Note: the PDK is modified. The flow below ran on ASAP7 with modified .lib files, in which the cells' delays, pin capacitances and power were randomly rescaled. The results are therefore not those of the original ASAP7. The other PDK files (.lef, .gds, wire RC) are unchanged.

### src/rtl/cpu_pkg.sv
// Shared CPU pipeline types: decoder control bundle, RAM access widths, register constants.
// Latency: n/a (types and constants only).
// Backpressure: n/a.
package cpu_pkg;

    // Memory access width codes carried in ram_sel.
    localparam logic [1:0] RAM_WORD = 2'b00;
    localparam logic [1:0] RAM_HALF = 2'b01;
    localparam logic [1:0] RAM_BYTE = 2'b10;

    // Link register written by jal.
    localparam logic [4:0] REG_RA = 5'd31;

    // All decoder control points, shared by decoder, ID/EX and EX/MEM.
    typedef struct packed {
        logic       beq;
        logic       bne;
        logic       mem_to_reg;
        logic       mem_write;
        logic       alu_src_b;
        logic       reg_write;
        logic       reg_dst;
        logic       signed_ext;
        logic       jal;
        logic       jmp;
        logic       jr;
        logic       syscall;
        logic       shamt_sel;
        logic       sp_branch;
        logic [3:0] alu_op;
        logic [1:0] ram_sel;
    } ctrl_t;

    // A bubble carries no side effects: every control point is zero.
    localparam ctrl_t CTRL_BUBBLE = '0;

    // Operands and instruction fields travelling with the control bundle.
    typedef struct packed {
        logic [31:0] pc;
        logic [31:0] rs_data;
        logic [31:0] rt_data;
        logic [31:0] imm_ext;
        logic [4:0]  rs;
        logic [4:0]  rt;
        logic [4:0]  rd;
        logic [4:0]  shamt;
    } data_t;

    localparam data_t DATA_ZERO = '0;

    // Destination register: jal links to $ra, R-type uses rd, everything else rt.
    function automatic logic [4:0] dest_reg(input ctrl_t c, input logic [4:0] rt,
                                            input logic [4:0] rd);
        if (c.jal)
            return REG_RA;
        else if (c.reg_dst)
            return rd;
        else
            return rt;
    endfunction

endpackage

### src/rtl/id_ex_register_if.sv
// ID/EX boundary bundle: stall/flush controls, decoder-side id_* signals, EX-side ex_* signals.
// Ports: master = ID side (drives id_*, stall, flush); slave = ID/EX register (drives ex_*, load_use).
// Backpressure: load_use tells the upstream PC and IF/ID to hold in the same cycle.
interface id_ex_register_if;
    logic        stall, flush;

    logic        id_valid;
    logic        id_beq, id_bne, id_mem_to_reg, id_mem_write, id_alu_src_b, id_reg_write;
    logic        id_reg_dst, id_signed_ext, id_jal, id_jmp, id_jr, id_syscall;
    logic        id_shamt_sel, id_sp_branch;
    logic [3:0]  id_alu_op;
    logic [1:0]  id_ram_sel;
    logic [31:0] id_pc, id_rs_data, id_rt_data, id_imm_ext;
    logic [4:0]  id_rs, id_rt, id_rd, id_shamt;

    logic        ex_valid;
    logic        ex_beq, ex_bne, ex_mem_to_reg, ex_mem_write, ex_alu_src_b, ex_reg_write;
    logic        ex_reg_dst, ex_signed_ext, ex_jal, ex_jmp, ex_jr, ex_syscall;
    logic        ex_shamt_sel, ex_sp_branch;
    logic [3:0]  ex_alu_op;
    logic [1:0]  ex_ram_sel;
    logic [31:0] ex_pc, ex_rs_data, ex_rt_data, ex_imm_ext;
    logic [4:0]  ex_rs, ex_rt, ex_rd, ex_shamt;
    logic [4:0]  ex_wr_addr;

    logic        load_use;

    modport master (
        output stall, flush, id_valid,
        output id_beq, id_bne, id_mem_to_reg, id_mem_write, id_alu_src_b, id_reg_write,
        output id_reg_dst, id_signed_ext, id_jal, id_jmp, id_jr, id_syscall,
        output id_shamt_sel, id_sp_branch, id_alu_op, id_ram_sel,
        output id_pc, id_rs_data, id_rt_data, id_imm_ext, id_rs, id_rt, id_rd, id_shamt,
        input  ex_valid,
        input  ex_beq, ex_bne, ex_mem_to_reg, ex_mem_write, ex_alu_src_b, ex_reg_write,
        input  ex_reg_dst, ex_signed_ext, ex_jal, ex_jmp, ex_jr, ex_syscall,
        input  ex_shamt_sel, ex_sp_branch, ex_alu_op, ex_ram_sel,
        input  ex_pc, ex_rs_data, ex_rt_data, ex_imm_ext, ex_rs, ex_rt, ex_rd, ex_shamt,
        input  ex_wr_addr, load_use
    );

    modport slave (
        input  stall, flush, id_valid,
        input  id_beq, id_bne, id_mem_to_reg, id_mem_write, id_alu_src_b, id_reg_write,
        input  id_reg_dst, id_signed_ext, id_jal, id_jmp, id_jr, id_syscall,
        input  id_shamt_sel, id_sp_branch, id_alu_op, id_ram_sel,
        input  id_pc, id_rs_data, id_rt_data, id_imm_ext, id_rs, id_rt, id_rd, id_shamt,
        output ex_valid,
        output ex_beq, ex_bne, ex_mem_to_reg, ex_mem_write, ex_alu_src_b, ex_reg_write,
        output ex_reg_dst, ex_signed_ext, ex_jal, ex_jmp, ex_jr, ex_syscall,
        output ex_shamt_sel, ex_sp_branch, ex_alu_op, ex_ram_sel,
        output ex_pc, ex_rs_data, ex_rt_data, ex_imm_ext, ex_rs, ex_rt, ex_rd, ex_shamt,
        output ex_wr_addr, load_use
    );
endinterface

### src/rtl/hazard_detect.sv
// Load-use hazard comparator: instruction in EX is a load whose result ID needs now.
// Latency: 0 (purely combinational). Ports: EX-side load/dest info in, ID rs/rt in, load_use out.
// Backpressure: load_use is the hold request itself; rt compare is unconditional (conservative).
module hazard_detect (
    input  logic       ex_valid,
    input  logic       ex_mem_to_reg,
    input  logic       ex_reg_write,
    input  logic [4:0] ex_wr_addr,
    input  logic       id_valid,
    input  logic [4:0] id_rs,
    input  logic [4:0] id_rt,
    output logic       load_use
);
    // $0 is never a real dependency, so a load targeting it cannot cause a hazard.
    assign load_use = ex_valid & ex_mem_to_reg & ex_reg_write & (ex_wr_addr != 5'd0) &
                      id_valid & ((ex_wr_addr == id_rs) | (ex_wr_addr == id_rt));
endmodule

### src/rtl/id_ex_register.sv
// ID/EX pipeline register with load-use bubble insertion and a saturating bubble counter.
// Latency: 1 cycle id_* -> ex_*. Ports: clk, rst, bus (slave side), bubble_cnt.
// Backpressure: stall freezes everything; flush or load_use captures a bubble instead of ID.
module id_ex_register
    import cpu_pkg::*;
#(
    parameter int CNT_W = 16
) (
    input  logic                  clk,
    input  logic                  rst,
    id_ex_register_if.slave       bus,
    output logic [CNT_W-1:0]      bubble_cnt
);
    localparam logic [CNT_W-1:0] CNT_MAX = '1;

    ctrl_t      id_ctrl, ex_ctrl;
    data_t      id_data, ex_data;
    logic       ex_valid;
    logic [4:0] ex_wr_addr;
    logic       load_use;

    assign id_ctrl = '{
        beq:        bus.id_beq,        bne:        bus.id_bne,
        mem_to_reg: bus.id_mem_to_reg, mem_write:  bus.id_mem_write,
        alu_src_b:  bus.id_alu_src_b,  reg_write:  bus.id_reg_write,
        reg_dst:    bus.id_reg_dst,    signed_ext: bus.id_signed_ext,
        jal:        bus.id_jal,        jmp:        bus.id_jmp,
        jr:         bus.id_jr,         syscall:    bus.id_syscall,
        shamt_sel:  bus.id_shamt_sel,  sp_branch:  bus.id_sp_branch,
        alu_op:     bus.id_alu_op,     ram_sel:    bus.id_ram_sel
    };

    assign id_data = '{
        pc:      bus.id_pc,      rs_data: bus.id_rs_data,
        rt_data: bus.id_rt_data, imm_ext: bus.id_imm_ext,
        rs:      bus.id_rs,      rt:      bus.id_rt,
        rd:      bus.id_rd,      shamt:   bus.id_shamt
    };

    hazard_detect u_hazard (
        .ex_valid      (ex_valid),
        .ex_mem_to_reg (ex_ctrl.mem_to_reg),
        .ex_reg_write  (ex_ctrl.reg_write),
        .ex_wr_addr    (ex_wr_addr),
        .id_valid      (bus.id_valid),
        .id_rs         (bus.id_rs),
        .id_rt         (bus.id_rt),
        .load_use      (load_use)
    );

    always_ff @(posedge clk or posedge rst) begin
        if (rst) begin
            ex_valid   <= 1'b0;
            ex_ctrl    <= CTRL_BUBBLE;
            ex_data    <= DATA_ZERO;
            ex_wr_addr <= 5'd0;
            bubble_cnt <= '0;
        end else if (!bus.stall) begin
            if (bus.flush || load_use) begin
                // Flush and load-use in the same cycle still make one bubble, one count.
                ex_valid   <= 1'b0;
                ex_ctrl    <= CTRL_BUBBLE;
                ex_data    <= DATA_ZERO;
                ex_wr_addr <= 5'd0;
                if (bubble_cnt != CNT_MAX)
                    bubble_cnt <= bubble_cnt + 1'b1;
            end else begin
                ex_valid   <= bus.id_valid;
                ex_ctrl    <= id_ctrl;
                ex_data    <= id_data;
                ex_wr_addr <= dest_reg(id_ctrl, bus.id_rt, bus.id_rd);
            end
        end
    end

    assign bus.load_use      = load_use;
    assign bus.ex_valid      = ex_valid;
    assign bus.ex_wr_addr    = ex_wr_addr;
    assign bus.ex_beq        = ex_ctrl.beq;
    assign bus.ex_bne        = ex_ctrl.bne;
    assign bus.ex_mem_to_reg = ex_ctrl.mem_to_reg;
    assign bus.ex_mem_write  = ex_ctrl.mem_write;
    assign bus.ex_alu_src_b  = ex_ctrl.alu_src_b;
    assign bus.ex_reg_write  = ex_ctrl.reg_write;
    assign bus.ex_reg_dst    = ex_ctrl.reg_dst;
    assign bus.ex_signed_ext = ex_ctrl.signed_ext;
    assign bus.ex_jal        = ex_ctrl.jal;
    assign bus.ex_jmp        = ex_ctrl.jmp;
    assign bus.ex_jr         = ex_ctrl.jr;
    assign bus.ex_syscall    = ex_ctrl.syscall;
    assign bus.ex_shamt_sel  = ex_ctrl.shamt_sel;
    assign bus.ex_sp_branch  = ex_ctrl.sp_branch;
    assign bus.ex_alu_op     = ex_ctrl.alu_op;
    assign bus.ex_ram_sel    = ex_ctrl.ram_sel;
    assign bus.ex_pc         = ex_data.pc;
    assign bus.ex_rs_data    = ex_data.rs_data;
    assign bus.ex_rt_data    = ex_data.rt_data;
    assign bus.ex_imm_ext    = ex_data.imm_ext;
    assign bus.ex_rs         = ex_data.rs;
    assign bus.ex_rt         = ex_data.rt;
    assign bus.ex_rd         = ex_data.rd;
    assign bus.ex_shamt      = ex_data.shamt;
endmodule
### src/flat_wrapper.sv
// flat-port wrapper written by rule: the top's interface ports become plain ports
module id_ex_register_flat import cpu_pkg::*;
#(
    parameter int CNT_W = 16
)
  (clk, rst, bubble_cnt, bus_stall, bus_flush, bus_id_valid, bus_id_beq, bus_id_bne, bus_id_mem_to_reg, bus_id_mem_write, bus_id_alu_src_b, bus_id_reg_write, bus_id_reg_dst, bus_id_signed_ext, bus_id_jal, bus_id_jmp, bus_id_jr, bus_id_syscall, bus_id_shamt_sel, bus_id_sp_branch, bus_id_alu_op, bus_id_ram_sel, bus_id_pc, bus_id_rs_data, bus_id_rt_data, bus_id_imm_ext, bus_id_rs, bus_id_rt, bus_id_rd, bus_id_shamt, bus_ex_valid, bus_ex_beq, bus_ex_bne, bus_ex_mem_to_reg, bus_ex_mem_write, bus_ex_alu_src_b, bus_ex_reg_write, bus_ex_reg_dst, bus_ex_signed_ext, bus_ex_jal, bus_ex_jmp, bus_ex_jr, bus_ex_syscall, bus_ex_shamt_sel, bus_ex_sp_branch, bus_ex_alu_op, bus_ex_ram_sel, bus_ex_pc, bus_ex_rs_data, bus_ex_rt_data, bus_ex_imm_ext, bus_ex_rs, bus_ex_rt, bus_ex_rd, bus_ex_shamt, bus_ex_wr_addr, bus_load_use);
  id_ex_register_if bus_i ();
  input  logic clk;
  input  logic rst;
  output logic [CNT_W-1:0] bubble_cnt;
  input wire logic [$bits(bus_i.stall)-1:0] bus_stall;
  input wire logic [$bits(bus_i.flush)-1:0] bus_flush;
  input wire logic [$bits(bus_i.id_valid)-1:0] bus_id_valid;
  input wire logic [$bits(bus_i.id_beq)-1:0] bus_id_beq;
  input wire logic [$bits(bus_i.id_bne)-1:0] bus_id_bne;
  input wire logic [$bits(bus_i.id_mem_to_reg)-1:0] bus_id_mem_to_reg;
  input wire logic [$bits(bus_i.id_mem_write)-1:0] bus_id_mem_write;
  input wire logic [$bits(bus_i.id_alu_src_b)-1:0] bus_id_alu_src_b;
  input wire logic [$bits(bus_i.id_reg_write)-1:0] bus_id_reg_write;
  input wire logic [$bits(bus_i.id_reg_dst)-1:0] bus_id_reg_dst;
  input wire logic [$bits(bus_i.id_signed_ext)-1:0] bus_id_signed_ext;
  input wire logic [$bits(bus_i.id_jal)-1:0] bus_id_jal;
  input wire logic [$bits(bus_i.id_jmp)-1:0] bus_id_jmp;
  input wire logic [$bits(bus_i.id_jr)-1:0] bus_id_jr;
  input wire logic [$bits(bus_i.id_syscall)-1:0] bus_id_syscall;
  input wire logic [$bits(bus_i.id_shamt_sel)-1:0] bus_id_shamt_sel;
  input wire logic [$bits(bus_i.id_sp_branch)-1:0] bus_id_sp_branch;
  input wire logic [$bits(bus_i.id_alu_op)-1:0] bus_id_alu_op;
  input wire logic [$bits(bus_i.id_ram_sel)-1:0] bus_id_ram_sel;
  input wire logic [$bits(bus_i.id_pc)-1:0] bus_id_pc;
  input wire logic [$bits(bus_i.id_rs_data)-1:0] bus_id_rs_data;
  input wire logic [$bits(bus_i.id_rt_data)-1:0] bus_id_rt_data;
  input wire logic [$bits(bus_i.id_imm_ext)-1:0] bus_id_imm_ext;
  input wire logic [$bits(bus_i.id_rs)-1:0] bus_id_rs;
  input wire logic [$bits(bus_i.id_rt)-1:0] bus_id_rt;
  input wire logic [$bits(bus_i.id_rd)-1:0] bus_id_rd;
  input wire logic [$bits(bus_i.id_shamt)-1:0] bus_id_shamt;
  output wire logic [$bits(bus_i.ex_valid)-1:0] bus_ex_valid;
  output wire logic [$bits(bus_i.ex_beq)-1:0] bus_ex_beq;
  output wire logic [$bits(bus_i.ex_bne)-1:0] bus_ex_bne;
  output wire logic [$bits(bus_i.ex_mem_to_reg)-1:0] bus_ex_mem_to_reg;
  output wire logic [$bits(bus_i.ex_mem_write)-1:0] bus_ex_mem_write;
  output wire logic [$bits(bus_i.ex_alu_src_b)-1:0] bus_ex_alu_src_b;
  output wire logic [$bits(bus_i.ex_reg_write)-1:0] bus_ex_reg_write;
  output wire logic [$bits(bus_i.ex_reg_dst)-1:0] bus_ex_reg_dst;
  output wire logic [$bits(bus_i.ex_signed_ext)-1:0] bus_ex_signed_ext;
  output wire logic [$bits(bus_i.ex_jal)-1:0] bus_ex_jal;
  output wire logic [$bits(bus_i.ex_jmp)-1:0] bus_ex_jmp;
  output wire logic [$bits(bus_i.ex_jr)-1:0] bus_ex_jr;
  output wire logic [$bits(bus_i.ex_syscall)-1:0] bus_ex_syscall;
  output wire logic [$bits(bus_i.ex_shamt_sel)-1:0] bus_ex_shamt_sel;
  output wire logic [$bits(bus_i.ex_sp_branch)-1:0] bus_ex_sp_branch;
  output wire logic [$bits(bus_i.ex_alu_op)-1:0] bus_ex_alu_op;
  output wire logic [$bits(bus_i.ex_ram_sel)-1:0] bus_ex_ram_sel;
  output wire logic [$bits(bus_i.ex_pc)-1:0] bus_ex_pc;
  output wire logic [$bits(bus_i.ex_rs_data)-1:0] bus_ex_rs_data;
  output wire logic [$bits(bus_i.ex_rt_data)-1:0] bus_ex_rt_data;
  output wire logic [$bits(bus_i.ex_imm_ext)-1:0] bus_ex_imm_ext;
  output wire logic [$bits(bus_i.ex_rs)-1:0] bus_ex_rs;
  output wire logic [$bits(bus_i.ex_rt)-1:0] bus_ex_rt;
  output wire logic [$bits(bus_i.ex_rd)-1:0] bus_ex_rd;
  output wire logic [$bits(bus_i.ex_shamt)-1:0] bus_ex_shamt;
  output wire logic [$bits(bus_i.ex_wr_addr)-1:0] bus_ex_wr_addr;
  output wire logic [$bits(bus_i.load_use)-1:0] bus_load_use;
  assign bus_i.stall = bus_stall;
  assign bus_i.flush = bus_flush;
  assign bus_i.id_valid = bus_id_valid;
  assign bus_i.id_beq = bus_id_beq;
  assign bus_i.id_bne = bus_id_bne;
  assign bus_i.id_mem_to_reg = bus_id_mem_to_reg;
  assign bus_i.id_mem_write = bus_id_mem_write;
  assign bus_i.id_alu_src_b = bus_id_alu_src_b;
  assign bus_i.id_reg_write = bus_id_reg_write;
  assign bus_i.id_reg_dst = bus_id_reg_dst;
  assign bus_i.id_signed_ext = bus_id_signed_ext;
  assign bus_i.id_jal = bus_id_jal;
  assign bus_i.id_jmp = bus_id_jmp;
  assign bus_i.id_jr = bus_id_jr;
  assign bus_i.id_syscall = bus_id_syscall;
  assign bus_i.id_shamt_sel = bus_id_shamt_sel;
  assign bus_i.id_sp_branch = bus_id_sp_branch;
  assign bus_i.id_alu_op = bus_id_alu_op;
  assign bus_i.id_ram_sel = bus_id_ram_sel;
  assign bus_i.id_pc = bus_id_pc;
  assign bus_i.id_rs_data = bus_id_rs_data;
  assign bus_i.id_rt_data = bus_id_rt_data;
  assign bus_i.id_imm_ext = bus_id_imm_ext;
  assign bus_i.id_rs = bus_id_rs;
  assign bus_i.id_rt = bus_id_rt;
  assign bus_i.id_rd = bus_id_rd;
  assign bus_i.id_shamt = bus_id_shamt;
  assign bus_ex_valid = bus_i.ex_valid;
  assign bus_ex_beq = bus_i.ex_beq;
  assign bus_ex_bne = bus_i.ex_bne;
  assign bus_ex_mem_to_reg = bus_i.ex_mem_to_reg;
  assign bus_ex_mem_write = bus_i.ex_mem_write;
  assign bus_ex_alu_src_b = bus_i.ex_alu_src_b;
  assign bus_ex_reg_write = bus_i.ex_reg_write;
  assign bus_ex_reg_dst = bus_i.ex_reg_dst;
  assign bus_ex_signed_ext = bus_i.ex_signed_ext;
  assign bus_ex_jal = bus_i.ex_jal;
  assign bus_ex_jmp = bus_i.ex_jmp;
  assign bus_ex_jr = bus_i.ex_jr;
  assign bus_ex_syscall = bus_i.ex_syscall;
  assign bus_ex_shamt_sel = bus_i.ex_shamt_sel;
  assign bus_ex_sp_branch = bus_i.ex_sp_branch;
  assign bus_ex_alu_op = bus_i.ex_alu_op;
  assign bus_ex_ram_sel = bus_i.ex_ram_sel;
  assign bus_ex_pc = bus_i.ex_pc;
  assign bus_ex_rs_data = bus_i.ex_rs_data;
  assign bus_ex_rt_data = bus_i.ex_rt_data;
  assign bus_ex_imm_ext = bus_i.ex_imm_ext;
  assign bus_ex_rs = bus_i.ex_rs;
  assign bus_ex_rt = bus_i.ex_rt;
  assign bus_ex_rd = bus_i.ex_rd;
  assign bus_ex_shamt = bus_i.ex_shamt;
  assign bus_ex_wr_addr = bus_i.ex_wr_addr;
  assign bus_load_use = bus_i.load_use;
  id_ex_register #(.CNT_W(CNT_W)) u_core (.clk(clk), .rst(rst), .bus(bus_i), .bubble_cnt(bubble_cnt));
endmodule
### config.mk
export PLATFORM = asap7
export DESIGN_NAME = id_ex_register_flat
export DESIGN_NICKNAME = d
export VERILOG_FILES = /design/src/rtl/cpu_pkg.sv /design/src/rtl/id_ex_register_if.sv /design/src/rtl/hazard_detect.sv /design/src/rtl/id_ex_register.sv /design/src/flat_wrapper.sv
export SDC_FILE = /design/constraint.sdc
export NUM_CORES = 1
export LEC_CHECK = 0
export ABC_AREA = 1
export BUFFER_PORTS_ARGS = -buffer_cell BUFx2_ASAP7_75t_R
export CAP_MARGIN = 5
export CORE_MARGIN = 1.2
export CORE_UTILIZATION = 53
export CORNER = WC
export CTS_CLUSTER_SIZE = 40
export DETAILED_ROUTE_END_ITERATION = 8
export HOLD_SLACK_MARGIN = 8.0
export PLACE_DENSITY = 0.8
export SETUP_SLACK_MARGIN = 50.0
export SKIP_LAST_GASP = 1
export SLEW_MARGIN = 25
export SYNTH_ARGS = -nofsm -noshare
export SYNTH_HDL_FRONTEND = slang
export SYNTH_SLANG_ARGS = --single-unit
export WC_NLDM_LIB_FILES = /design/modified/asap7sc7p5t_AO_RVT_SS_nldm_211120.lib /design/modified/asap7sc7p5t_INVBUF_RVT_SS_nldm_220122.lib /design/modified/asap7sc7p5t_OA_RVT_SS_nldm_211120.lib /design/modified/asap7sc7p5t_SIMPLE_RVT_SS_nldm_211120.lib /design/modified/asap7sc7p5t_SEQ_RVT_SS_nldm_220123.lib
### constraint.sdc
# times in ps, capacitances in fF
create_clock -name clk -period 530 [get_ports clk]
set_input_delay 53 -clock clk [delete_from_list [all_inputs] [get_ports clk]]
set_output_delay 53 -clock clk [all_outputs]
set_load 5 [all_outputs]
### asap7_excerpts/config.mk
# From asap7/config.mk (excerpt)
# The design's config.mk overrides what is set with ?=.
export DONT_USE_CELLS          = *x1p*_ASAP7* *xp*_ASAP7*
export DONT_USE_CELLS          += SDF* ICG*
export PLACE_DENSITY ?= 0.60
export MIN_ROUTING_LAYER       ?= M2
export MIN_CLK_ROUTING_LAYER   ?= M4
export MAX_ROUTING_LAYER       ?= M7
### asap7_excerpts/tech.lef
# From asap7/lef/asap7_tech_1x_201209.lef (excerpt)
LAYER M1
  TYPE ROUTING ;
  DIRECTION VERTICAL ;
  PITCH 0.036 ;
  WIDTH 0.018 ;
END M1
LAYER M2
  TYPE ROUTING ;
  DIRECTION HORIZONTAL ;
  WIDTH 0.018 ;
  PITCH 0.045 0.036 ;
END M2
LAYER M3
  TYPE ROUTING ;
  DIRECTION VERTICAL ;
  PITCH 0.036 ;
  WIDTH 0.018 ;
END M3
LAYER M4
  TYPE ROUTING ;
  DIRECTION HORIZONTAL ;
  PITCH 0.048 ;
  WIDTH 0.024 ;
END M4
LAYER M5
  TYPE ROUTING ;
  DIRECTION VERTICAL ;
  PITCH 0.048 ;
  WIDTH 0.024 ;
END M5
LAYER M6
  TYPE ROUTING ;
  DIRECTION HORIZONTAL ;
  PITCH 0.064 ;
  WIDTH 0.032 ;
END M6
LAYER M7
  TYPE ROUTING ;
  DIRECTION VERTICAL ;
  PITCH 0.064 ;
  WIDTH 0.032 ;
  TYPE ROUTING ;
  DIRECTION VERTICAL ;
END M7
# From asap7/lef/asap7sc7p5t_28_R_1x_220121a.lef (excerpt)
SITE asap7sc7p5t
  CLASS CORE ;
  SIZE 0.054 BY 0.270 ;
END asap7sc7p5t
### asap7_excerpts/setRC.tcl
# From asap7/setRC.tcl (excerpt)
# Resistance in kohm and capacitance in fF, per um of wire. Final timing uses extracted values instead.
set_layer_rc -layer M2 -resistance 4.62311E-02 -capacitance 1.84542E-01
set_layer_rc -layer M3 -resistance 3.63251E-02 -capacitance 1.53955E-01
set_layer_rc -layer M4 -resistance 2.03083E-02 -capacitance 1.89434E-01
set_layer_rc -layer M5 -resistance 1.93005E-02 -capacitance 1.71593E-01
set_layer_rc -layer M6 -resistance 1.18619E-02 -capacitance 1.76146E-01
set_layer_rc -layer M7 -resistance 1.25311E-02 -capacitance 1.47030E-01
set_wire_rc -signal -resistance 3.23151E-02 -capacitance 1.73323E-01
set_wire_rc -clock -resistance 5.13971E-02 -capacitance 1.44549E-01
### asap7_excerpts/modified/cells.lib
/* modified .lib (not the original values) */
/* Excerpt of the modified library that the flow read. Cells: for some kinds of gate, the type with
   the most instances after synthesis. It also covers part of the worst setup path after synthesis.
   Delay tables are given for some arcs of that path, cut to the rows and columns near its slews and
   loads. Of an arc's conditions, only those that set its delay on the path are kept. The other
   tables are samples, cut to their first index points. All files have the units and conditions of
   the first. Other cells, attributes and tables are omitted. */
/* /design/modified/asap7sc7p5t_AO_RVT_SS_nldm_211120.lib (modified) */
library (asap7sc7p5t_AO_RVT_SS_nldm_211120) {
  delay_model : table_lookup;
  capacitive_load_unit (1,ff);
  leakage_power_unit : "1pW";
  time_unit : "1ps";
  voltage_unit : "1V";
  input_threshold_pct_fall : 50;
  input_threshold_pct_rise : 50;
  nom_voltage : 0.63;
  output_threshold_pct_fall : 50;
  output_threshold_pct_rise : 50;
  slew_lower_threshold_pct_fall : 10;
  slew_lower_threshold_pct_rise : 10;
  slew_upper_threshold_pct_fall : 90;
  slew_upper_threshold_pct_rise : 90;
  lu_table_template (delay_template_7x7_x1) {
    variable_1 : input_net_transition;
    variable_2 : total_output_net_capacitance;
  }
  power_lut_template (power_template_7x7_x1) {
    variable_1 : input_transition_time;
    variable_2 : total_output_net_capacitance;
  }
  cell (AOI22x1_ASAP7_75t_R) {
    area : 0.1458;
    leakage_power () {
      value : 2151.07;
    }
    pin (Y) {
      direction : output;
      function : "(!A1 * !B1) + (!A1 * !B2) + (!A2 * !B1) + (!A2 * !B2)";
      timing () {
        related_pin : "A1";
        timing_sense : negative_unate;
        timing_type : combinational;
        when : "(A2 * !B1 * B2)";
        cell_fall (delay_template_7x7_x1) {
          index_1 ("5, 10");
          index_2 ("0.72, 1.44");
          values ( \
            "6.40287, 8.26625", \
            "7.14056, 9.02897" \
          );
        }
      }
      internal_power () {
        related_pin : "B2";
        when : "(!A1 * !A2 * B1)";
        rise_power (power_template_7x7_x1) {
          index_1 ("5, 10, 20");
          index_2 ("0.72, 1.44");
          values ( \
            "0.257555, 0.259242", \
            "0.253988, 0.256231", \
            "0.249559, 0.252035" \
          );
        }
      }
    }
    pin (A1) {
      direction : input;
      capacitance : 0.750619;
    }
    pin (A2) {
      direction : input;
      capacitance : 0.852788;
    }
    pin (B1) {
      direction : input;
      capacitance : 0.684857;
    }
    pin (B2) {
      direction : input;
      capacitance : 0.789146;
    }
  }
}
/* /design/modified/asap7sc7p5t_INVBUF_RVT_SS_nldm_220122.lib (modified) */
library (asap7sc7p5t_INVBUF_RVT_SS_nldm_211120) {
  lu_table_template (delay_template_7x7_x1) {
    variable_1 : input_net_transition;
    variable_2 : total_output_net_capacitance;
  }
  cell (BUFx12f_ASAP7_75t_R) {
    area : 0.26244;
    pin (Y) {
      direction : output;
      function : "A";
      timing () {
        related_pin : "A";
        timing_sense : positive_unate;
        timing_type : combinational;
        cell_rise (delay_template_7x7_x1) {
          index_1 ("10, 20");
          index_2 ("5.76, 11.52, 23.04");
          values ( \
            "12.7797, 14.9854, 18.8698", \
            "14.8167, 17.008, 20.9058" \
          );
        }
      }
    }
    pin (A) {
      direction : input;
      capacitance : 1.74063;
    }
  }
  cell (BUFx2_ASAP7_75t_R) {
    area : 0.0729;
    leakage_power () {
      value : 1508.72;
    }
    pin (Y) {
      direction : output;
      function : "A";
    }
    pin (A) {
      direction : input;
      capacitance : 0.4052;
    }
  }
  cell (INVx1_ASAP7_75t_R) {
    area : 0.04374;
    leakage_power () {
      value : 961.735;
    }
    pin (Y) {
      direction : output;
      function : "!A";
    }
    pin (A) {
      direction : input;
      capacitance : 0.567191;
    }
  }
  cell (INVx2_ASAP7_75t_R) {
    area : 0.05832;
    pin (Y) {
      direction : output;
      function : "!A";
      timing () {
        related_pin : "A";
        timing_sense : negative_unate;
        timing_type : combinational;
        cell_rise (delay_template_7x7_x1) {
          index_1 ("10, 20, 40, 80");
          index_2 ("1.44, 2.88, 5.76, 11.52");
          values ( \
            "5.90944, 8.47832, 13.4919, 23.477", \
            "7.7922, 10.4699, 15.4811, 25.3934", \
            "10.3161, 14.0632, 19.5288, 29.4308", \
            "13.6281, 18.8194, 26.5157, 37.7655" \
          );
        }
      }
    }
    pin (A) {
      direction : input;
      capacitance : 1.08717;
    }
  }
}
/* /design/modified/asap7sc7p5t_OA_RVT_SS_nldm_211120.lib (modified) */
library (asap7sc7p5t_OA_RVT_SS_nldm_211120) {
  lu_table_template (delay_template_7x7_x1) {
    variable_1 : input_net_transition;
    variable_2 : total_output_net_capacitance;
  }
  cell (OA211x2_ASAP7_75t_R) {
    area : 0.11664;
    leakage_power () {
      value : 2289.61;
    }
    pin (Y) {
      direction : output;
      function : "(A1 * B * C) + (A2 * B * C)";
    }
    pin (A1) {
      direction : input;
      capacitance : 0.402741;
    }
    pin (A2) {
      direction : input;
      capacitance : 0.428449;
    }
    pin (B) {
      direction : input;
      capacitance : 0.324798;
    }
    pin (C) {
      direction : input;
      capacitance : 0.333889;
    }
  }
  cell (OAI21x1_ASAP7_75t_R) {
    area : 0.11664;
    pin (Y) {
      direction : output;
      function : "(!A1 * !A2) + (!B)";
      timing () {
        related_pin : "A2";
        timing_sense : negative_unate;
        timing_type : combinational;
        cell_fall (delay_template_7x7_x1) {
          index_1 ("10, 20");
          index_2 ("1.44, 2.88, 5.76");
          values ( \
            "11.2015, 15.7462, 24.8184", \
            "13.14, 17.6631, 26.7558" \
          );
        }
      }
    }
    pin (A1) {
      direction : input;
      capacitance : 0.915134;
    }
    pin (A2) {
      direction : input;
      capacitance : 0.778187;
    }
    pin (B) {
      direction : input;
      capacitance : 1.03913;
    }
  }
}
/* /design/modified/asap7sc7p5t_SIMPLE_RVT_SS_nldm_211120.lib (modified) */
library (asap7sc7p5t_SIMPLE_RVT_SS_nldm_211120) {
  lu_table_template (delay_template_7x7_x1) {
    variable_1 : input_net_transition;
    variable_2 : total_output_net_capacitance;
  }
  power_lut_template (power_template_7x7_x1) {
    variable_1 : input_transition_time;
    variable_2 : total_output_net_capacitance;
  }
  cell (AND2x2_ASAP7_75t_R) {
    area : 0.08748;
    leakage_power () {
      value : 2145.54;
    }
    pin (Y) {
      direction : output;
      function : "(A * B)";
      timing () {
        related_pin : "A";
        timing_sense : positive_unate;
        timing_type : combinational;
        cell_rise (delay_template_7x7_x1) {
          index_1 ("5, 10, 20");
          index_2 ("1.44, 2.88, 5.76");
          values ( \
            "19.2655, 23.1284, 29.9322", \
            "20.2363, 24.0974, 30.9059", \
            "22.0198, 25.8688, 32.6753" \
          );
        }
      }
      internal_power () {
        related_pin : "B";
        rise_power (power_template_7x7_x1) {
          index_1 ("5, 10");
          index_2 ("1.44, 2.88");
          values ( \
            "0.143013, 0.149245", \
            "0.141264, 0.147083" \
          );
        }
      }
    }
    pin (A) {
      direction : input;
      capacitance : 0.425121;
    }
    pin (B) {
      direction : input;
      capacitance : 0.465869;
    }
  }
  cell (NAND2x1_ASAP7_75t_R) {
    area : 0.08748;
    leakage_power () {
      value : 1050.5;
    }
    pin (Y) {
      direction : output;
      function : "(!A) + (!B)";
      timing () {
        related_pin : "A";
        timing_sense : negative_unate;
        timing_type : combinational;
        cell_rise (delay_template_7x7_x1) {
          index_1 ("5, 10, 20");
          index_2 ("0.72, 1.44");
          values ( \
            "11.6241, 15.3099", \
            "12.9009, 16.6184", \
            "15.6481, 19.343" \
          );
        }
      }
    }
    pin (A) {
      direction : input;
      capacitance : 0.971144;
    }
    pin (B) {
      direction : input;
      capacitance : 0.970666;
    }
  }
  cell (NOR2x1_ASAP7_75t_R) {
    area : 0.08748;
    leakage_power () {
      value : 1041.45;
    }
    pin (Y) {
      direction : output;
      function : "(!A * !B)";
    }
    pin (A) {
      direction : input;
      capacitance : 0.930803;
    }
    pin (B) {
      direction : input;
      capacitance : 0.946097;
    }
  }
  cell (NOR3x1_ASAP7_75t_R) {
    area : 0.16038;
    pin (Y) {
      direction : output;
      function : "(!A * !B * !C)";
      timing () {
        related_pin : "B";
        timing_sense : negative_unate;
        timing_type : combinational;
        cell_fall (delay_template_7x7_x1) {
          index_1 ("20, 40");
          index_2 ("0.72, 1.44");
          values ( \
            "11.761, 13.9577", \
            "15.7959, 18.365" \
          );
        }
      }
    }
    pin (A) {
      direction : input;
      capacitance : 1.22428;
    }
    pin (B) {
      direction : input;
      capacitance : 1.18676;
    }
    pin (C) {
      direction : input;
      capacitance : 1.14209;
    }
  }
  cell (OR4x1_ASAP7_75t_R) {
    area : 0.10206;
    leakage_power () {
      value : 1508.11;
    }
    pin (Y) {
      direction : output;
      function : "(A) + (B) + (C) + (D)";
      timing () {
        related_pin : "A";
        timing_sense : positive_unate;
        timing_type : combinational;
        cell_rise (delay_template_7x7_x1) {
          index_1 ("5, 10, 20");
          index_2 ("0.72, 1.44, 2.88");
          values ( \
            "10.8266, 13.5672, 18.8177", \
            "11.8791, 14.6202, 19.8993", \
            "13.8648, 16.6117, 21.8297" \
          );
        }
      }
    }
    pin (A) {
      direction : input;
      capacitance : 0.393331;
    }
    pin (B) {
      direction : input;
      capacitance : 0.362015;
    }
    pin (C) {
      direction : input;
      capacitance : 0.359156;
    }
    pin (D) {
      direction : input;
      capacitance : 0.372712;
    }
  }
  cell (TIEHIx1_ASAP7_75t_R) {
    area : 0.04374;
    leakage_power () {
      value : 1.5235;
    }
    pin (H) {
      direction : output;
      function : "1";
    }
  }
  cell (XOR2x2_ASAP7_75t_R) {
    area : 0.16038;
    leakage_power () {
      value : 2962.38;
    }
    pin (Y) {
      direction : output;
      function : "(A * !B) + (!A * B)";
      timing () {
        related_pin : "A";
        timing_sense : positive_unate;
        timing_type : combinational;
        when : "!B";
        cell_rise (delay_template_7x7_x1) {
          index_1 ("5, 10");
          index_2 ("1.44, 2.88");
          values ( \
            "31.4247, 37.2331", \
            "32.8103, 38.6063" \
          );
        }
      }
    }
    pin (A) {
      direction : input;
      capacitance : 0.652386;
    }
    pin (B) {
      direction : input;
      capacitance : 0.69389;
    }
  }
}
/* /design/modified/asap7sc7p5t_SEQ_RVT_SS_nldm_220123.lib (modified) */
library (asap7sc7p5t_SEQ_RVT_SS_nldm_220123) {
  lu_table_template (delay_template_7x7) {
    variable_1 : input_net_transition;
    variable_2 : total_output_net_capacitance;
  }
  power_lut_template (passive_power_template_7x1) {
    variable_1 : input_transition_time;
  }
  cell (DFFASRHQNx1_ASAP7_75t_R) {
    area : 0.37908;
    leakage_power () {
      value : 4725.18;
    }
    pin (QN) {
      direction : output;
      function : "IQN";
      timing () {
        related_pin : "CLK";
        timing_sense : non_unate;
        timing_type : rising_edge;
        cell_fall (delay_template_7x7) {
          index_1 ("5, 10");
          index_2 ("2.88, 5.76, 11.52");
          values ( \
            "60.2585, 72.1775, 91.1238", \
            "61.335, 73.2459, 92.213" \
          );
        }
      }
    }
    pin (CLK) {
      direction : input;
      capacitance : 0.334166;
      internal_power () {
        when : "(!D * !RESETN * !SETN * !QN)";
        rise_power (passive_power_template_7x1) {
          index_1 ("5, 10");
          values ( \
            "0.167692, 0.16645" \
          );
        }
      }
    }
    pin (D) {
      direction : input;
      capacitance : 0.406414;
    }
    pin (RESETN) {
      direction : input;
      capacitance : 0.542099;
    }
    pin (SETN) {
      direction : input;
      capacitance : 0.790336;
    }
    ff (IQN,IQNN) {
      clear : "!SETN";
      clocked_on : "CLK";
      next_state : "!D";
      preset : "!RESETN";
    }
  }
}
# results with the modified .lib
== Word level (Yosys, flattened, before mapping) ==
Index checks and enable logic that the tools add are counted.
Word-level totals
  logic and storage cells: 47
  output and inout bits: 191
  input port bits: 173
  bits in registers: 190
Operators by class
  add/sub/neg operators: 1
  mux-type cells: 6
  equality and inequality tests: 3
  reduce and logical (&&, ||, !) cells: 3
  bitwise gates (word level): 7
Operators by type and width (count)
  148-bit two-way mux: 1
  20-bit two-way mux: 1
  16-bit by 1-bit adder with 16-bit output, second input constant: 1
  16-bit inequality test, second input constant: 1
  5-bit two-way mux: 3
  5-bit equality test: 2
  1-bit AND: 5
  5-bit nonzero test: 1
  3-bit AND reduction: 1
  1-bit logical OR: 1
  1-bit two-way mux: 1
  1-bit inverter: 1
  1-bit OR: 1

== Longest topological paths before layout ==
  depth after elaboration: 7
  mapped depth: 12
  depth with buffers taken out: 9

== Modules after synthesis ==
Synthesis repeated with hierarchy kept, for this count alone.
Unflattened totals
  cell total of the unflattened synthesis: 964
  area, all modules: 134.165 sq um
Modules (own cells, without submodules)
  id_ex_register: sequential area each 72.025 sq um, area each 130.578 sq um, instances 1, cells an instance 925
  hazard_detect: sequential area each 0.000 sq um, area each 3.587 sq um, instances 1, cells an instance 39

== Least setup slack after synthesis ==
OpenSTA, ideal clock, no wires.
  path type: register -> register
  from: register u_core.ex_wr_addr[1] (netlist: u_core.bus.ex_wr_addr[1])
  to: register u_core.ex_data, in the netlist u_core.bus.ex_imm_ext[0]
  buffers on the path: 2
  library setup time: 18.2 ps
  slack: 291.9 ps
  arrival time: 219.9 ps
  stages on the path, launching flop included: 12
  required time: 511.8 ps
  clock period less this slack: 238.1 ps
  cell sequence: DFFASRHQNx1 -> INVx2 -> NOR2x1 -> NOR2x1 -> NOR3x1 -> AOI22x1 -> OAI21x1 -> INVx2 -> BUFx12f -> BUFx12f -> AOI22x1 -> INVx2
Between the ends
  word-level cells in the longest chain between the ends: 6
  elaborated cells between the ends (all ways): 9
  classes of those cells: 2 x eq/ne; 1 x mux; 4 x bitwise; 2 x reduce/logical
Ends and longest elaborated chain
  from (decl): line id_ex_register.sv:19  | logic [4:0] ex_wr_addr;
  from (signal assigned): line id_ex_register.sv:71  | ex_wr_addr <= dest_reg(id_ctrl, bus.id_rt, bus.id_rd);
  5-bit nonzero test: line hazard_detect.sv:15  | assign load_use = ex_valid & ex_mem_to_reg & ex_reg_write & (ex_wr_addr != 5'd0) &
  1-bit AND (2 in series): line hazard_detect.sv:15
  1-bit AND (*): line hazard_detect.sv:16  | id_valid & ((ex_wr_addr == id_rs) | (ex_wr_addr == id_rt));
  1-bit logical OR (*): line id_ex_register.sv:59  | if (bus.flush || load_use) begin
  148-bit two-way mux (*): line id_ex_register.sv:59
  to (signal assigned): line id_ex_register.sv:70  | ex_data <= id_data;
  to (decl): line id_ex_register.sv:17  | data_t id_data, ex_data;
Every way passes the cells marked *; elsewhere a longest branch is shown, timed or not.
A chain may end at the register's enable or synchronous reset.

== Worst setup path after layout ==
  from: register u_core.ex_wr_addr[3] (netlist: u_core.bus.ex_wr_addr[3])
  to: register u_core.ex_data, in the netlist u_core.bus.ex_imm_ext[23]
The elaborated chain is that of the path after synthesis.

== The excerpt's cells in the synthesized netlist ==
Cells by type
  INVx1: count 231, area 10.104 sq um
  DFFASRHQNx1: count 190, area 72.025 sq um
  AOI22x1: count 180, area 26.244 sq um
  INVx2: count 164, area 9.564 sq um
  AND2x2: count 158, area 13.822 sq um
  NOR2x1: count 50, area 4.374 sq um
  BUFx2: count 41, area 2.989 sq um
  BUFx12f: count 18, area 4.724 sq um
  NAND2x1: count 11, area 0.962 sq um
  XOR2x2: count 6, area 0.962 sq um
  NOR3x1: count 5, area 0.802 sq um
  OA211x2: count 4, area 0.467 sq um
  OAI21x1: count 4, area 0.467 sq um
  OR4x1: count 2, area 0.204 sq um
  TIEHIx1: count 1, area 0.044 sq um
  other types (14): count 61, area 7.144 sq um
  total: count 1126, area 154.898 sq um

== Slew, load and delay along the worst setup path after synthesis ==
OpenSTA, ideal clock, no wires.
Start of the path
  path type: register -> register
  launch clock arrival: 0.0 ps
Arcs
  DFFASRHQNx1: pins CLK to QN, edge in and out rise to fall, input slew 0.0 ps, output load 3.42 fF, cell delay 61.4 ps
  INVx2: pins A to Y, edge in and out fall to rise, input slew 37.8 ps, output load 7.67 fF, cell delay 22.4 ps
  NOR2x1: pins B to Y, edge in and out rise to fall, input slew 32.5 ps, output load 0.94 fF, cell delay 12.1 ps
  NOR2x1: pins B to Y, edge in and out fall to rise, input slew 11.3 ps, output load 2.25 fF, cell delay 14.3 ps
  NOR3x1: pins B to Y, edge in and out rise to fall, input slew 23.2 ps, output load 0.74 fF, cell delay 12.5 ps
  AOI22x1: pins A1 to Y, edge in and out fall to rise, input slew 13.4 ps, output load 0.78 fF, cell delay 11.5 ps
  OAI21x1: pins A2 to Y, edge in and out rise to fall, input slew 15.8 ps, output load 4.85 fF, cell delay 23.1 ps
  INVx2: pins A to Y, edge in and out fall to rise, input slew 37.7 ps, output load 3.95 fF, cell delay 15.7 ps
  BUFx12f: pins A to Y, edge in and out rise to rise, input slew 19.6 ps, output load 17.41 fF, cell delay 18.9 ps
  BUFx12f: pins A to Y, edge in and out rise to rise, input slew 15.9 ps, output load 7.51 fF, cell delay 14.6 ps
  AOI22x1: pins A1 to Y, edge in and out rise to fall, input slew 9.0 ps, output load 1.09 fF, cell delay 8.0 ps
  INVx2: pins A to Y, edge in and out fall to rise, input slew 17.4 ps, output load 0.41 fF, cell delay 5.4 ps
At the end point
  arrival time: 219.9 ps
  required time: 511.8 ps
  slack: 291.9 ps

# results with the modified .lib
==> out/metrics.csv <==
stage,metric,value,unit
min_path,min-delay-path-class,primary input to register,
route,wl_per_cell,1.973,um
yosys,synth_area_per_cell,0.1376,um2
floorplanning,dieArea,380.1,um2
placed_design,dp_hpwl,2.634,mm
yosys,yosysMostFrequentCell,INVx1,
floorplanning,die_width,19.50,um
placed_design,port_buffers,363,
sta,tightest_slew,185.2,ps
setup_path,endpoint_kind,register,
power_and_ir_drop,pwr-share-clk,0.284,
setup_path,cp_max_fo,66,
finish,diodes,0,
setup_path,path_buf_inv,3,
yosys,synth_top_cell_area_share,0.4650,
power_and_ir_drop,power.leakage,1913,nW
yosys,synthTopCellsByArea,"DFFASRHQNx1 46%, AOI22x1 17%, AND2x2 8.9%",
route,via_per_inst,6.395,
floorplanning,core,284.7,um2
floorplanning,die_h,19.50,um
clocking,numCtsBuffers,17,
setup_path,crit_path_frequent_cell,AOI22x1,
sta,fin_crit,392.4,ps
yosys,ys_seq_area_frac,0.4650,
yosys,syn_area,154.9,um2
clocking,post-cts-setup-buffers,0,
outcome,outcome,"finished, final reports clean",
clocking,clockBufferDepth,2,
setup_path,crit_slowest_cell,DFFASRHQNx1,
finish,final_nets,1820,
sta,max_freq,2.548,GHz
yosys,syn_inst,1126,
grt,grt_pass1_wl,5.534,mm
setup_path,crit_family,buffers and inverters,
setup_path,path_class,register to register,
route,routed_wl,3.518,mm
sta,final-max-slew-violation-count,0,
power_and_ir_drop,intPower,0.4584,mW
clocking,path_clk_slew,14,ps
sta,slew-limit-headroom,0.4211,
yosys,async_flop_share,1.000,
sta,finalHoldViolCount,0,
setup_path,cp_data_arrival_time,446,ps
floorplanning,io_pins,364,
run,maxCapViolCount,0,
finish,area_growth,24.01,%
power_and_ir_drop,p_total,0.7713,mW
power_and_ir_drop,p_seq_frac,0.317,
grt,grt_pass1_vias,10580,
power_and_ir_drop,ir_worst_vdd,0.001901,V
placed_design,gp_congestion,0.5637,
yosys,yosysWarnings,1,
grt,grt_max_degree,109,
route,post-route-drc-count,0,
power_and_ir_drop,power_switching_share,0.4031,
setup_path,crit_chain,XNOR2x1 -> NOR2x1 -> AOI22x1 -> OAI21x1 -> INVx4 -> BUFx6f -> AOI22x1 -> INVx2,
sta,period_share,0.7404,
sta,setup_tns,0,ps
power_and_ir_drop,power.switching,0.3109,mW
clocking,cts_max_level,4,
route,drt-pass1-iter-count,4,
grt,grt.overflow.total,0,
sta,rsz0062_at_grt,no,
setup_path,max_stage_delay,77,ps
clocking,root_buffer,BUFx4,
sta,clock_skew,4.981,ps
power_and_ir_drop,pwr-share-comb,0.399,
setup_path,cp-start-kind,register,
floorplanning,start_util,0.5440,
yosys,synth_commonest_cells,"231 x INVx1, 190 x DFFASRHQNx1, 180 x AOI22x1",
clocking,clk_latency,61,ps
route,antenna_left,0,
power_and_ir_drop,power.density,4015,mW/mm2
yosys,synth_cell_types,29,
yosys,ys_seq_elements,190,
route,vias,11400,
floorplanning,rows,62,
grt,grtUsageTotal,0.1118,
sta,setup_violations,0,
route,drt_iter0_drc,244,
setup_path,cp.required,584,ps
yosys,ys_dominant_reg_cell,DFFASRHQNx1,
finish,nFillCells,1538,
clocking,cts.sink_count,190,
yosys,synth_top_area_cell,DFFASRHQNx1,
finish,drive_above_1_share,0.4521,
clocking,cts_tree,built,
cells in the final DEF (no fill, tap or decap), types with 6 or more instances in the layout:
cell,n
NAND2x1,11
BUFx2,363
BUFx3,6
XOR2x2,6
DFFASRHQNx1,190
BUFx10,16
TIEHIx1,190
INVx1,229
AOI22x1,180
AND2x2,158
INVx2,167
NOR2x1,50
AOI21x1,36
INVx4,7
per-stage QoR:
| step | worst slack, ps | hold slack, ps | instance area (um2) | utilization | std cells |
|---|---|---|---|---|---|
| final | 137.6 | 18.68 | 192.1 | 0.6746 | 1783 |
| after global routing | 126.5 | 14.92 | 192.1 | 0.6746 | 1783 |
| after CTS | 151.8 | 15.73 | 190.9 | 0.6706 | 1779 |
| after detailed placement | 156.5 | 49.42 | 186.2 | 0.6539 | 1748 |
| after global placement | 159.8 | 49.32 | 186.2 | 0.6539 | 1748 |
| after floorplan | 116.7 | 60.50 | 163.2 | - | 1315 |
power by group through the flow:
stage	combinational [mW]	sequential, mW	clock (mW)
finish	0.307	0.245	0.219
global route	0.325	0.247	0.232
CTS	0.307	0.245	0.223
detailed placement	0.306	0.247	0
global placement	0.303	0.247	0
floorplan	0.244	0.245	0
per-layer routing:
layer	track usage	wire length (um)	share of wire	vias to the layer above
M3	0.2112	1630	0.46	848
M5	0.04673	238	0.068	4
M7	0	0	0	-
M6	0	0	0	2
M4	0.05419	479	0.14	218
M1	-	-	-	4206
M2	0.2423	1170	0.33	6124
logic make-up (layout without fill, tap and decap cells):
| family | after synthesis | after routing | synth area share |
|---|---|---|---|
| compound gates | 230 | 230 | 0.2082 |
| xor+xnor | 9 | 9 | 0.009507 |
| buf+inv | 463 | 807 | 0.1828 |
| flops | 190 | 190 | 0.4650 |
| other cells | 1 | 190 | 0.0002824 |
| simple gates | 233 | 233 | 0.1342 |
worst register-to-register path, delay by kind of cell, from the launching register on:
| kind | cells | stage delay [ps] |
|---|---|---|
| buffers and inverters | 3 | 140 |
| AO/OA/AOI/OAI | 3 | 115 |
| flip-flops | 1 | 77 |
| XOR/XNOR | 1 | 42 |
| AND/OR/NAND/NOR | 1 | 12 |
area by class of cell:
class	count	area [um2]	area share
clock buffer	20	3.893	0.02027
clock inverter	11	0.8456	0.004402
inverter	398	19.99	0.1041
multi-input combinational	472	54.51	0.2838
sequential	190	72.03	0.3750
tap	124	3.616	0.01882
tie	190	8.311	0.04326
timing repair buffer	378	28.90	0.1504
what timing repair did:
item | CTS | global route
gates resized for setup | 0 | 0
hold buffers | 0 | 1
setup endpoints to repair | 0 | 0
endpoints found under the hold margin | 0 | 20
path summary, 6_finish.rpt:
kind                                              to  slack (ps)                startpoint  cells after the start
max                        u_core.bus.ex_imm_ext[23]         138  u_core.bus.ex_wr_addr[3]                      8
max reg2reg                u_core.bus.ex_imm_ext[23]         138  u_core.bus.ex_wr_addr[3]                      8
min reg2reg                      u_core.bus.ex_rt[3]          49       u_core.bus.ex_rt[3]                      3
max in group asynchronous  u_core.bus.ex_rt_data[17]         400                       rst                      5
min in group asynchronous  u_core.bus.ex_rs_data[26]          19                       rst                      3
min                              u_core.bus.ex_valid          19              bus_id_valid                      5
Power figures use the tool's default switching activity.
